## config.mk

```make
export PLATFORM = ihp-sg13g2
export DESIGN_NAME = game_obj_ctrl
export DESIGN_NICKNAME = d
export VERILOG_FILES = /design/src/rtl/game_pkg.sv /design/src/rtl/game_obj_ctrl_slot_pool.sv /design/src/rtl/game_obj_ctrl.sv
export SDC_FILE = /design/constraint.sdc
export NUM_CORES = 1
export LEC_CHECK = 0
export ABC_CLOCK_PERIOD_IN_PS = 5200
export BUFFER_PORTS_ARGS = -buffer_cell sg13g2_buf_2
export CORE_UTILIZATION = 30
export DETAILED_ROUTE_END_ITERATION = 10
export SLEW_MARGIN = 40
export SYNTH_ARGS = -nofsm -noshare
export SYNTH_HDL_FRONTEND = slang
export SYNTH_SLANG_ARGS = --single-unit
```

## constraint.sdc

```tcl
create_clock -name clk -period 5.2 [get_ports clk]
set_input_delay 0.26 -clock clk [delete_from_list [all_inputs] [get_ports clk]]
set_output_delay 0.26 -clock clk [all_outputs]
set_load 0.02 [all_outputs]
```

## src/rtl/game_pkg.sv

```systemverilog
// game_pkg: shared state encoding, slot defaults and popcount helper for the game object controller
package game_pkg;
    localparam int STATE_W     = 2;
    localparam int N_BULLET_DEF = 5;
    localparam int N_ENEMY_DEF  = 6;
    localparam int MAX_SLOTS    = 16;

    typedef enum logic [STATE_W-1:0] {
        ST_IDLE  = 2'd0,
        ST_PLAY  = 2'd1,
        ST_DYING = 2'd2,
        ST_OVER  = 2'd3
    } state_t;

    function automatic logic [4:0] popcount(input logic [MAX_SLOTS-1:0] v);
        logic [4:0] c;
        c = '0;
        for (int i = 0; i < MAX_SLOTS; i++) c = c + 5'(v[i]);
        return c;
    endfunction
endpackage

```

## src/rtl/game_obj_ctrl_slot_pool.sv

```systemverilog
// slot_pool: slot bitmap with lowest-free allocation and registered grant
//  clk, reset   clock, synchronous active-high reset
//  req          allocation request (one-cycle pulse)
//  en           allocation allowed; when low the bitmap is forced to 0
//  free         per-slot retire; clears matching active bits
//  active       registered slot bitmap
//  grant, idx   registered grant pulse and granted slot
//  refused      combinational: req that cannot be granted this cycle
module slot_pool #(
    parameter int N = 5,
    localparam int IW = (N > 1) ? $clog2(N) : 1
) (
    input  logic          clk,
    input  logic          reset,
    input  logic          req,
    input  logic          en,
    input  logic [N-1:0]  free,
    output logic [N-1:0]  active,
    output logic          grant,
    output logic [IW-1:0] idx,
    output logic          refused
);
    logic [IW-1:0] free_idx;
    logic          found;
    logic          take;

    // Scan from the top so the lowest clear bit is the last one written.
    always_comb begin
        free_idx = '0;
        found    = 1'b0;
        for (int i = N - 1; i >= 0; i--) begin
            if (!active[i]) begin
                free_idx = IW'(i);
                found    = 1'b1;
            end
        end
    end

    assign take    = req && en && found;
    assign refused = req && !take;

    // Allocation looks only at the registered bitmap, so a slot freed this
    // cycle cannot be handed out again until the next one.
    always_ff @(posedge clk) begin
        if (reset) begin
            active <= '0;
            grant  <= 1'b0;
            idx    <= '0;
        end else begin
            active <= en ? ((active & ~free) | (take ? (N'(1) << free_idx) : '0)) : '0;
            grant  <= take;
            if (take) idx <= free_idx;
        end
    end
endmodule

```

## src/rtl/game_obj_ctrl.sv

```systemverilog
// game_obj_ctrl: run/dead FSM, bullet and enemy slot allocation, saturating kill score
//  clk, reset                     clock, synchronous active-high reset
//  tick                           frame strobe, paces the DYING countdown
//  start                          start/restart level, rising edge detected here
//  fire, spawn                    bullet / enemy allocation requests
//  bullet_free, enemy_kill        per-slot retire bits
//  player_hit                     player collision, ends the run
//  state, dead                    FSM state and dead flag
//  bullet_active, enemy_active    slot bitmaps
//  fire_grant/fire_idx, spawn_grant/spawn_idx   registered allocation results
//  alloc_drop                     a fire or spawn request was refused
//  score                          saturating kill count
module game_obj_ctrl
    import game_pkg::*;
#(
    parameter int N_BULLET   = N_BULLET_DEF,
    parameter int N_ENEMY    = N_ENEMY_DEF,
    parameter int DEAD_TICKS = 60,
    parameter int SCORE_W    = 10,
    localparam int BW = (N_BULLET > 1) ? $clog2(N_BULLET) : 1,
    localparam int EW = (N_ENEMY > 1) ? $clog2(N_ENEMY) : 1
) (
    input  logic                clk,
    input  logic                reset,
    input  logic                tick,
    input  logic                start,
    input  logic                fire,
    input  logic                spawn,
    input  logic [N_BULLET-1:0] bullet_free,
    input  logic [N_ENEMY-1:0]  enemy_kill,
    input  logic                player_hit,
    output logic [STATE_W-1:0]  state,
    output logic                dead,
    output logic [N_BULLET-1:0] bullet_active,
    output logic [N_ENEMY-1:0]  enemy_active,
    output logic                fire_grant,
    output logic [BW-1:0]       fire_idx,
    output logic                spawn_grant,
    output logic [EW-1:0]       spawn_idx,
    output logic                alloc_drop,
    output logic [SCORE_W-1:0]  score
);
    localparam int CW = $clog2(DEAD_TICKS + 1);
    localparam int SW = SCORE_W + 5;

    state_t        st;
    logic [CW-1:0] cnt;
    logic          start_q;
    logic          start_rise;
    logic          en;
    logic          b_ref;
    logic          e_ref;
    logic [4:0]    kills;
    logic [SW-1:0] sum;
    logic [SCORE_W-1:0] score_next;

    assign start_rise = start && !start_q;
    // A hit wins over allocation, and dropping en also wipes both bitmaps
    // on the edge that enters DYING and keeps them empty outside PLAY.
    assign en         = (st == ST_PLAY) && !player_hit;
    assign kills      = popcount(MAX_SLOTS'(enemy_kill & enemy_active));
    assign sum        = SW'(score) + SW'(kills);
    assign score_next = (sum > SW'({SCORE_W{1'b1}})) ? {SCORE_W{1'b1}} : sum[SCORE_W-1:0];
    assign state      = st;

    slot_pool #(.N(N_BULLET)) u_bullets (
        .clk     (clk),
        .reset   (reset),
        .req     (fire),
        .en      (en),
        .free    (bullet_free),
        .active  (bullet_active),
        .grant   (fire_grant),
        .idx     (fire_idx),
        .refused (b_ref)
    );

    slot_pool #(.N(N_ENEMY)) u_enemies (
        .clk     (clk),
        .reset   (reset),
        .req     (spawn),
        .en      (en),
        .free    (enemy_kill),
        .active  (enemy_active),
        .grant   (spawn_grant),
        .idx     (spawn_idx),
        .refused (e_ref)
    );

    always_ff @(posedge clk) begin
        if (reset) begin
            st         <= ST_IDLE;
            dead       <= 1'b0;
            cnt        <= '0;
            score      <= '0;
            start_q    <= 1'b0;
            alloc_drop <= 1'b0;
        end else begin
            start_q    <= start;
            alloc_drop <= b_ref || e_ref;
            case (st)
                ST_IDLE: if (start_rise) begin
                    st    <= ST_PLAY;
                    score <= '0;
                end
                ST_PLAY: begin
                    score <= score_next;
                    if (player_hit) begin
                        st   <= ST_DYING;
                        dead <= 1'b1;
                        cnt  <= CW'(DEAD_TICKS);
                    end
                end
                ST_DYING: begin
                    if (cnt == '0) st <= ST_OVER;
                    else if (tick) cnt <= cnt - 1'b1;
                end
                ST_OVER: if (start_rise) begin
                    st   <= ST_IDLE;
                    dead <= 1'b0;
                end
                default: st <= ST_IDLE;
            endcase
        end
    end
endmodule

```

* Word level (Yosys, flattened, before mapping)
Cells that the tools add are included.
** Storage, ports and cells
- Register bits after elaboration :: 40
- Latch bits :: 0
- Bits in writable memories :: 0
- ROM bits :: 0
- Output and inout port bits :: 33
- Word-level logic and storage cells :: 111
- Memories kept :: 0
** Operators by class
- Add/sub/neg operators :: 17
- $mul :: 0
- Divide/modulo/power cells :: 0
- Order comparisons :: 1
- Equal/unequal tests :: 9
- Shift-type cells :: 2
- Multiplexer cells :: 39
- Bitwise operators :: 8
- Reductions and logical operators :: 23
** Operator list (count)
- $add A5 B1 Y5 const B :: 10
- $mux W3 :: 11
- $mux W6 :: 4
- $mux W10 :: 2
- $pmux W10 S2 :: 1
- $mux W1 :: 13
- $and A6 B6 Y6 :: 2
- $ne A2 B2 Y1 const B :: 6
- $pmux W6 S2 :: 1
- $add A10 B5 Y11 :: 1
- $gt A11 B10 Y1 const B :: 1
- $logic_and A1 B1 Y1 :: 8
- $mux W2 :: 4
- $pmux W2 S4 :: 1
- $reduce_and A4 Y1 :: 2
- $logic_not A6 Y1 :: 1
- $not A6 Y6 :: 1
- $or A6 B6 Y6 :: 1
- $reduce_bool A2 Y1 :: 3
- $shl A1 B3 Y6 const A :: 1
- $sub A6 B1 Y6 const B :: 1
- $add A4 B1 Y5 :: 1
- $add A5 B1 Y5 :: 1
- $and A5 B5 Y5 :: 1
- other kinds (17) :: 21

* Longest topological paths before layout
Gate-level depths: netlist of run 1.
- Word-level depth :: 20
- Gate-level depth with buffers :: 11
- Mapped depth without buffers :: 8

* By module
A second synthesis of run 1 with hierarchy kept.
** Second synthesis, totals
- Cells, all modules :: 289
- Area, all modules :: 4421.4 um^2
** Modules (own cells, without submodules)
- game_obj_ctrl :: times used 1, cells an instance 193, area each 2781.3 um^2, sequential area each 1028.8 um^2
- slot_pool at u_enemies :: times used 1, cells an instance 51, area each 874.5 um^2, sequential area each 489.9 um^2
- slot_pool at u_bullets :: times used 1, cells an instance 45, area each 765.6 um^2, sequential area each 440.9 um^2

* Worst setup path after synthesis of run 1
No wires, ideal clock.
- Path type :: register to register
- Start point :: reg u_enemies.active[2]
- End point :: reg score[5]
- Library setup time :: 0.138 ns
- Arrival time :: 1.640 ns
- Slack :: 3.422 ns
- Cell stages (with the launch flop) :: 10
- Buffers on the path :: 1
- Path through :: dfrbpq_1 -> nand2_1 -> xnor2_1 -> xnor2_1 -> a221oi_1 -> or4_1 -> o21ai_1 -> buf_8 -> nand4_1 -> a221oi_1
** Between the ends
- Cells in the longest elaborated chain, start to end :: 19
** RTL lines
- start: declaration :: RTL line game_obj_ctrl_slot_pool.sv:18 : output logic [N-1:0] active,
- start signal: assignment :: RTL line game_obj_ctrl_slot_pool.sv:50 : active <= en ? ((active & ~free) | (take ? (N'(1) << free_idx) : '0)) : '0;
- $and A6 B6 Y6 * :: RTL line game_obj_ctrl.sv:61 : assign kills = popcount(MAX_SLOTS'(enemy_kill & enemy_active));
- $add A2 B1 Y3 * :: RTL line game_pkg.sv:18 : for (int i = 0; i < MAX_SLOTS; i++) c = c + 5'(v[i]);
- $add A3 B1 Y4 * :: RTL line game_pkg.sv:18
- $add A4 B1 Y5 * :: RTL line game_pkg.sv:18
- $add A5 B1 Y5 * (11 in a row) :: RTL line game_pkg.sv:18
- $add A10 B5 Y11 * :: RTL line game_obj_ctrl.sv:62 : assign sum = SW'(score) + SW'(kills);
- $gt A11 B10 Y1 :: RTL line game_obj_ctrl.sv:63 : assign score_next = (sum > SW'({SCORE_W{1'b1}})) ? {SCORE_W{1'b1}} : sum[SCORE_W-1:0];
- $mux W10 * :: RTL line game_obj_ctrl.sv:63
- $pmux W10 S2 * :: RTL line game_obj_ctrl.sv:101 : case (st)
- end signal: assignment :: RTL line game_obj_ctrl.sv:107 : score <= score_next;
- end: declaration :: RTL line game_obj_ctrl.sv:41 : output logic [SCORE_W-1:0] score
Mark *: on every way between the ends. The rest lies on a longest branch, timed or not.
A chain may end at the register's enable or synchronous reset.

* Worst setup path in the final report of run 1
Ends and elaborated chain as after synthesis.

==> results of run 1 <==
## layer usage
| layer | wire length [um] | GRT usage |
|---|---|---|
| Metal3 | 3410 | 0.0722 |
| Metal4 | 171 | 0.000382 |
| Metal2 | 4750 | 0.131 |
| Metal5 | 0 | 0 |
## layout by cell type (no fill, tap or decap), drive strengths merged, types with 3 or more instances in the layout
master / n
a21o: 5
a21oi: 26
a221oi: 7
a22oi: 9
and2: 12
and3: 4
and4: 3
buf: 69
dfrbpq: 40
inv: 16
mux2: 4
nand2: 30
nand2b: 18
nand3: 11
nand3b: 4
nand4: 8
nor2: 26
nor2b: 8
nor3: 10
nor4: 3
o21ai: 16
tiehi: 40
xnor2: 8
## power by group
group / internal [uW] / total (uW) / switching, uW
sequential: 424 / 427 / 3.00
clock: 63.4 / 132 / 68.4
combinational: 17.2 / 44.6 / 27.4
## path summary, 6_finish.rpt
path / start / to / depth (start not counted)
worst max-delay path: u_enemies.active[2] / score[5] / 9
worst min-delay path: start / start_q / 2
worst max register to register: u_enemies.active[2] / score[5] / 9
worst min register to register: u_bullets.idx[0] / u_bullets.idx[0] / 2
## layout make-up
| class | count | area, um2 | area share |
|---|---|---|---|
| inverters | 16 | 87.1 | 0.0170 |
| flip-flops and latches | 40 | 1960 | 0.383 |
| repair buffers | 60 | 526 | 0.103 |
| tie cells | 40 | 290 | 0.0568 |
| clock buffers | 9 | 131 | 0.0256 |
| multi-input cells | 218 | 2120 | 0.414 |
## registers in the layout (all words and copies together) (netlist names)
| name | flops |
|---|---|
| u_bullets.idx | 3 |
| u_enemies.active | 6 |
| u_enemies.grant | 1 |
| u_bullets.grant | 1 |
| alloc_drop | 1 |
| state | 2 |
| score | 10 |
| cnt | 6 |
| u_enemies.idx | 3 |
| u_bullets.active | 5 |
| dead | 1 |
| start_q | 1 |
## kinds of logic after synthesis
logic type / Yosys count / share of synthesized area
xor+xnor: 10 / 0.0337
other cells: 1 / 0.00169
buf+inv: 28 / 0.0506
compound gates: 63 / 0.151
flops: 40 / 0.455
mux: 4 / 0.0169
simple gates: 141 / 0.291
## per-stage QoR
step           power, uW  cells  setup WS, ns
6_report             604    383          3.14
5_1_grt              629    383          2.92
4_1_cts              609    383          3.17
3_5_place_dp         476    374          3.15
3_3_place_gp         476    374          3.21
2_1_floorplan        461    326          3.42
==> run summary, run 1 <==
total wire length: 8330 um
critical path cell sequence: nand2_1 > xnor2_1 > xnor2_1 > a221oi_1 > or4_1 > o21ai_1 > buf_1 > nand4_1 > a221oi_1
fillers: 931
crit path buf inv count: 1
area post-placement: 4980 um2
TritonCTS Buffers: 9
clock-pin slew on the worst setup and hold paths: 0.04 ns
cts hold-fix bufs: 0
fin area: 5110 um2
Setup CP Type: flip-flop to flip-flop
WP data required: 5.29 ns
gpl congestion: 0.506
First-pass DRT Iterations: 4
CP arrival: 2.15 ns
ant diodes: 0
Worst Tran Pin Value: 0.353 ns
CTS tree: done
full die area: 24000 um2
synthesized area: 4300 um2
proportion of layout cells with a drive suffix above 1: 0.157
Initial Util: 0.309
Tapcells: 0
total number of vias: 2150
total negative slack: 0 ns
period utilization: 0.396
port bufs: 50
initial antenna violation count: 0
Ports: 51
count leader, synth: dfrbpq_1
RSZ-0062 raised after global routing: false
HP Class: input port to flip-flop
nets@finish: 403
Global Route Usage Sum: 0.0492
grt ovf: 0
pwr/cell area: 118 nW/um2
Post-CTS Setup Bufs: 0
maximum number of pins on one net before global-route repair: 9
Seq/Total Area, Yosys: 0.455
first-pass GRT wire length: 13500 um
Synth Warn #: 1
post-route ant nets: 0
Core ar.: 13900 um2
Synth cell types: 31
drt drc: 0
Max VDD drop: 3.35 mV
H-tree levels: 3
vias in the first global route: 2191
# Max-Cap Violations: 0
ys flop type: dfrbpq_1
WL per Instance: 21.7 um
placed wire-length estimate: 6640 um
Detailed Route Iter0 Violations: 147
relative slew slack: 0.859
crit-path max cell delay: 0.27 ns
post-layout minimum cycle time: 2.06 ns
Avg Cell Area, Syn: 15.0 um2
Pins Over Slew Limit: 0
hold slack: 0.200 ns
pins over their fanout limit: 0
Final Hold Fails: 0
post-synth top area cell: dfrbpq_1
CP Max Fanout: 8
Die Wd: 155 um
clk_skew: 0.00352 ns
LEAKAGE: 0.565 uW
Root Driver: buf_4
fin util: 0.367
Synth Register Bits: 40
Cells after Synth: 287
die height: 155 um
clock latency on the worst-skew pair: 0.23 ns
Fmax: 485 MHz
R2R Setup Slk: 3.14 ns
post-cts sizing count: 0
Commonest cells post-synth: 40 x dfrbpq_1, 30 x nand2_1, 26 x nor2_1, 25 x a21oi_1, 18 x nand2b_1
CP endpoint kind: flip-flop
drt via density: 5.61
CP Launch Type: flip-flop
Synth area leaders: dfrbpq_1 46%, a21oi_1 5.3%, nand2_1 5.1%
top cell type's share of synthesized area: 0.455
cell family with most CP delay: compound AO/OA/AOI/OAI gates
CP max stage cell: dfrbpq_1
status: finished clean
Final setup viols: 0
Rows: 31
Area Overhead vs Synth: 18.8%
CTS Buffer Depth: 2
clock sink total: 40
Power figures use the tool's default switching activity.
==> run 2, diff against run 1 <==
- ABC_CLOCK_PERIOD_IN_PS: 5200 -> 2100
- clock period: 5.2 -> 2.1 ns (I/O delays scaled with it)
==> run summary, run 2 (same netlist as run 1, synthesis figures left out) <==
status: finished clean
Ports: 51 (unchanged)
LEAKAGE: 0.561 uW (-0.74%)
biggest registers after layout: score (10), cnt (6), u_enemies.active (6)
Metal4 routed WL: 144 um (-16%)
Metal3 wire length: 3440 um (+1.0%)
pwr/cell area: 289 nW/um2 (+140%)
first-pass GRT wire length: 13700 um (+1.4%)
First-pass DRT Iterations: 4 (unchanged)
Worst Tran Pin Value: 0.362 ns (+0.00858 ns)
gpl congestion: 0.506 (+0.14%)
Area Overhead vs Synth: 20.1%
relative slew slack: 0.856 (-0.00342)
Core ar.: 13900 um2 (unchanged)
clock sink total: 40 (unchanged)
Post-CTS Setup Bufs: 0 (unchanged)
RSZ-0062 raised after global routing: false
CP arrival: 1.95 ns (-0.20 ns)
vias in the first global route: 2262 (+3.2%)
Die Wd: 155 um (unchanged)
TritonCTS Buffers: 9 (unchanged)
Pins Over Slew Limit: 0 (unchanged)
clock-pin slew on the worst setup and hold paths: 0.05 ns (about the same)
total wire length: 8240 um (-1.1%)
post-route ant nets: 0 (unchanged)
leading cell type in the layout, fill and taps excluded: buf_2
clk_skew: 0.00790 ns (+0.00438 ns)
Detailed Route Iter0 Violations: 161 (+9.5%)
initial antenna violation count: 0 (unchanged)
Tapcells: 0 (unchanged)
proportion of layout cells with a drive suffix above 1: 0.159 (+0.00232)
CTS Buffer Depth: 2 (unchanged)
nets@finish: 410 (+1.7%)
HP Class: input port to flip-flop
CTS tree: done
drt via density: 5.66 (+0.90%)
maximum number of pins on one net before global-route repair: 9 (unchanged)
grt ovf: 0 (unchanged)
die height: 155 um (unchanged)
placed wire-length estimate: 6590 um (-0.70%)
clock latency on the worst-skew pair: 0.23 ns (about the same)
CP Max Fanout: 8 (unchanged)
Fmax: 536 MHz (+10%)
post-cts sizing count: 0 (unchanged)
CP endpoint kind: flip-flop
drt drc: 0 (unchanged)
total negative slack: 0 ns (unchanged)
WL per Instance: 21.1 um (-2.9%)
Global Route Usage Sum: 0.0497 (+0.000541)
Initial Util: 0.309 (unchanged)
fin util: 0.370 (+0.00390)
commonest non-fill, non-tap cells in the layout: 52 x buf_2, 40 x dfrbpq_1, 40 x tiehi
full die area: 24000 um2 (unchanged)
WL Metal2: 4640 um (-2.3%)
CP Launch Type: flip-flop
period utilization: 0.889 (+0.492)
Rows: 31 (unchanged)
H-tree levels: 3 (unchanged)
Biggest register: score
ant diodes: 0 (unchanged)
# Max-Cap Violations: 0 (unchanged)
port bufs: 50 (unchanged)
Final setup viols: 0 (unchanged)
Max VDD drop: 2.42 mV (-28%)
post-layout minimum cycle time: 1.87 ns (-0.195 ns)
WP data required: 2.18 ns (-3.11 ns)
Final Hold Fails: 0 (unchanged)
Setup CP Type: flip-flop to flip-flop
total number of vias: 2209 (+2.7%)
max reg flops: 10 (unchanged)
fillers: 926 (-0.54%)
Root Driver: buf_4
cts hold-fix bufs: 0 (unchanged)
pins over their fanout limit: 0 (unchanged)
==> run 2: cell types whose count changed in the layout (fill, tap and decap cells not counted), sizes merged <==
cell / before / now
buf: 69 / 76
==> run 2: final timing paths <==
path / slack, ns / cells past startpoint / from / end
hold reg to reg: 0.30 / 2 / u_bullets.idx[2] / u_bullets.idx[2]
setup reg to reg: 0.23 / 8 / u_enemies.active[5] / score[7]
hold / removal: 0.04 / 2 / start / start_q
setup / recovery: 0.23 / 8 / u_enemies.active[5] / score[7]
==> run 2: stage by stage <==
step                hold slack, ns  area (um2)  worst slack (ns)  total power (uW)  instances
floorplan                    0.195        4590             0.322              1140        326
global placement             0.283        5010             0.266              1180        377
detailed placement           0.284        5010             0.184              1180        377
CTS                         0.0294        5140             0.166              1510        386
global route                0.0244        5170            0.0226              1560        390
finish                      0.0432        5170             0.234              1490        390
==> run 2: critical path, stage by stage (launching register included) <==
cell      delay, ns
dfrbpq_1       0.23
nand2_1        0.15
o21ai_1        0.32
a21o_1         0.19
o21ai_1        0.05
a221oi_1       0.25
and4_1         0.28
nand3_1        0.11
a221oi_1       0.14
==> run 2: final cells by class <==
| type | instances | area, um2 | area share |
|---|---|---|---|
| clock buffer | 9 | 131 | 0.0253 |
| inverter | 16 | 87.1 | 0.0169 |
| multi-input combinational | 218 | 2120 | 0.410 |
| sequential | 40 | 1960 | 0.379 |
| tie | 40 | 290 | 0.0562 |
| timing repair buffer | 67 | 581 | 0.112 |
==> run 2: per-layer routing <==
| metal | GRT usage | share of wire |
|---|---|---|
| Metal2 | 0.127 | 0.56 |
| Metal3 | 0.0778 | 0.42 |
| Metal4 | 0 | 0.017 |
| Metal5 | 0 | 0.0011 |
==> run 2: report_power, final <==
part	switching, uW	internal, uW
combinational	69.0	43.2
sequential	7.34	1050
clock	167	157
==> run 3, diff against run 2 <==
- CELL_PAD_IN_SITES_DETAIL_PLACEMENT: unset -> 0
- CELL_PAD_IN_SITES_GLOBAL_PLACEMENT: unset -> 1
- PLACE_DENSITY_LB_ADDON: unset -> 0.2
==> run summary, run 3 (same netlist as run 1, synthesis figures left out) <==
WL per Instance: 21.8 um (+3.5%)
CP Launch Type: flip-flop
sequential share of power: 0.702 (-0.006)
Die Wd: 155 um (unchanged)
drt via density: 5.60 (-1.2%)
maximum number of pins on one net before global-route repair: 9 (unchanged)
Tapcells: 0 (unchanged)
worst reg-to-reg path cell count: 9 (+1)
Multi-input gate area: 2120 um2 (unchanged)
clock latency on the worst-skew pair: 0.23 ns (about the same)
CP arrival: 1.95 ns (about the same)
proportion of layout cells with a drive suffix above 1: 0.157 (-0.00176)
grt ovf: 0 (unchanged)
R2R Path Start: u_enemies.active[2]
first-pass GRT wire length: 13700 um (about the same)
Int Pwr: 1250 uW (about the same)
Worst Tran Pin Value: 0.339 ns (-0.0229 ns)
clock sink total: 40 (unchanged)
drt drc: 0 (unchanged)
Detailed Route Iter0 Violations: 121 (-25%)
Hold Crit Start: start
post-layout minimum cycle time: 1.87 ns (-0.000320 ns)
RSZ-0062 raised after global routing: false
commonest non-fill, non-tap cells in the layout: 51 x buf_2, 40 x dfrbpq_1, 40 x tiehi
full die area: 24000 um2 (unchanged)
fillers: 905 (-2.3%)
# Max-Cap Violations: 0 (unchanged)
biggest registers after layout: score (10), cnt (6), u_enemies.active (6)
Setup CP Type: flip-flop to flip-flop
vias in the first global route: 2245 (-0.75%)
switching portion of total power: 0.170 (+0.00705)
overall power: 1510 uW (+0.80%)
WP data required: 2.19 ns (about the same)
CP endpoint kind: flip-flop
CP most frequent cell: a221oi_1
H-tree levels: 3 (unchanged)
sw power: 256 uW (+5.2%)
die height: 155 um (unchanged)
gpl congestion: 0.516 (+1.9%)
Pins Over Slew Limit: 0 (unchanged)
CP Max Fanout: 8 (unchanged)
initial antenna violation count: 0 (unchanged)
R2R Setup Slk: 0.23 ns (about the same)
Fmax: 536 MHz (about the same)
Max VDD drop: 5.31 mV (+120%)
First-pass DRT Iterations: 4 (unchanged)
status: finished clean
crit path buf inv count: 1 (+1)
placed wire-length estimate: 6610 um (+0.26%)
relative slew slack: 0.865 (+0.00914)
LEAKAGE: 0.566 uW (+0.93%)
Core ar.: 13900 um2 (unchanged)
total wire length: 8480 um (+2.9%)
post-route ant nets: 0 (unchanged)
Gate power share: 0.074 (about the same)
Worst Hold Path EP: start_q
Ports: 51 (unchanged)
fin util: 0.369 (-0.00117)
Global Route Usage Sum: 0.0502 (+0.000500)
total negative slack: 0 ns (unchanged)
worst hold path depth: 2 (unchanged)
leading cell type in the layout, fill and taps excluded: buf_2
HP Class: input port to flip-flop
Final setup viols: 0 (unchanged)
Final Hold Fails: 0 (unchanged)
port bufs: 50 (unchanged)
reg2reg end: score[7]
clock-pin slew on the worst setup and hold paths: 0.05 ns (about the same)
crit-path max cell delay: 0.26 ns (-0.06 ns)
Initial Util: 0.309 (unchanged)
max reg flops: 10 (unchanged)
clk_skew: 0.00613 ns (-0.00177 ns)
post-cts sizing count: 0 (unchanged)
ant diodes: 0 (unchanged)
area post-placement: 5000 um2 (-0.18%)
period utilization: 0.889 (about the same)
CTS Buffer Depth: 2 (unchanged)
clock power share: 0.225 (+0.008)
Rows: 31 (unchanged)
TritonCTS Buffers: 9 (unchanged)
total number of vias: 2172 (-1.7%)
CP max stage cell: dfrbpq_1
Area Overhead vs Synth: 19.7%
Root Driver: buf_4
pwr/cell area: 292 nW/um2 (+1.1%)
CTS tree: done
register area: 1960 um2 (unchanged)
hold slack: 0.0374 ns (-0.00585 ns)
Biggest register: score
fin area: 5150 um2 (-0.32%)
nets@finish: 408 (-0.49%)
cell family with most CP delay: compound AO/OA/AOI/OAI gates
critical path cell sequence: nand4_1 > a21oi_2 > xnor2_1 > a221oi_1 > or4_1 > o21ai_1 > buf_1 > nand3_1 > a221oi_1
pins over their fanout limit: 0 (unchanged)
[run 3: changes by cell type in the layout (fill, tap and decap cells not counted), sizes merged]
cell	delta
buf	-2
[run 3: power by group through the flow]
stage / clock network, uW / logic [uW] / registers (uW)
after floorplan: 0 / 69.5 / 1070
after global placement: 0 / 112 / 1070
after detailed placement: 0 / 111 / 1070
after CTS: 358 / 111 / 1060
after global routing: 392 / 126 / 1060
final: 338 / 111 / 1060
[run 3: area by class of cell]
type / instances / share of cell area
Tie cell: 40 / 0.0564
Sequential cell: 40 / 0.380
Multi-Input combinational cell: 218 / 0.411
Timing Repair Buffer: 65 / 0.110
Inverter: 16 / 0.0169
Clock buffer: 9 / 0.0254
[run 3: worst register-to-register path, stage delays in order (launching register included)]
cell and delay (ns):
dfrbpq_1 0.26, nand4_1 0.15, a21oi_2 0.12, xnor2_1 0.18, a221oi_1 0.15, or4_1 0.25, o21ai_1 0.22, buf_1 0.18
nand3_1 0.09, a221oi_1 0.13
[run 3: worst max-delay path by stage]
stage,cells after the start,start,slack (ns),end
floorplan,9,u_enemies.active[2],0.32,score[5]
global placement,9,u_enemies.active[2],0.26,score[8]
detailed placement,9,u_enemies.active[2],0.19,score[7]
CTS,9,u_enemies.active[2],0.17,score[7]
global route,9,u_enemies.active[2],0.004,score[7]
finish,9,u_enemies.active[2],0.23,score[7]
[run 3: stage by stage]
step           setup WS (ns)  instances
2_1_floorplan          0.322        326
3_3_place_gp           0.264        376
3_5_place_dp           0.194        376
4_1_cts                0.168        385
5_1_grt              0.00440        388
6_report               0.234        388
[run 3: metal layers]
layer	vias up	GRT usage	wire length (um)
Metal1	1188	-	-
Metal3	16	0.0818	3810
Metal5	-	0	0
Metal4	0	0	34
Metal2	968	0.124	4630
[run 3: what timing repair did]
action | in CTS | in global routing
setup endpoints to repair | 0 | 2
hold buffers | 0 | 0
setup buffers | 0 | 3
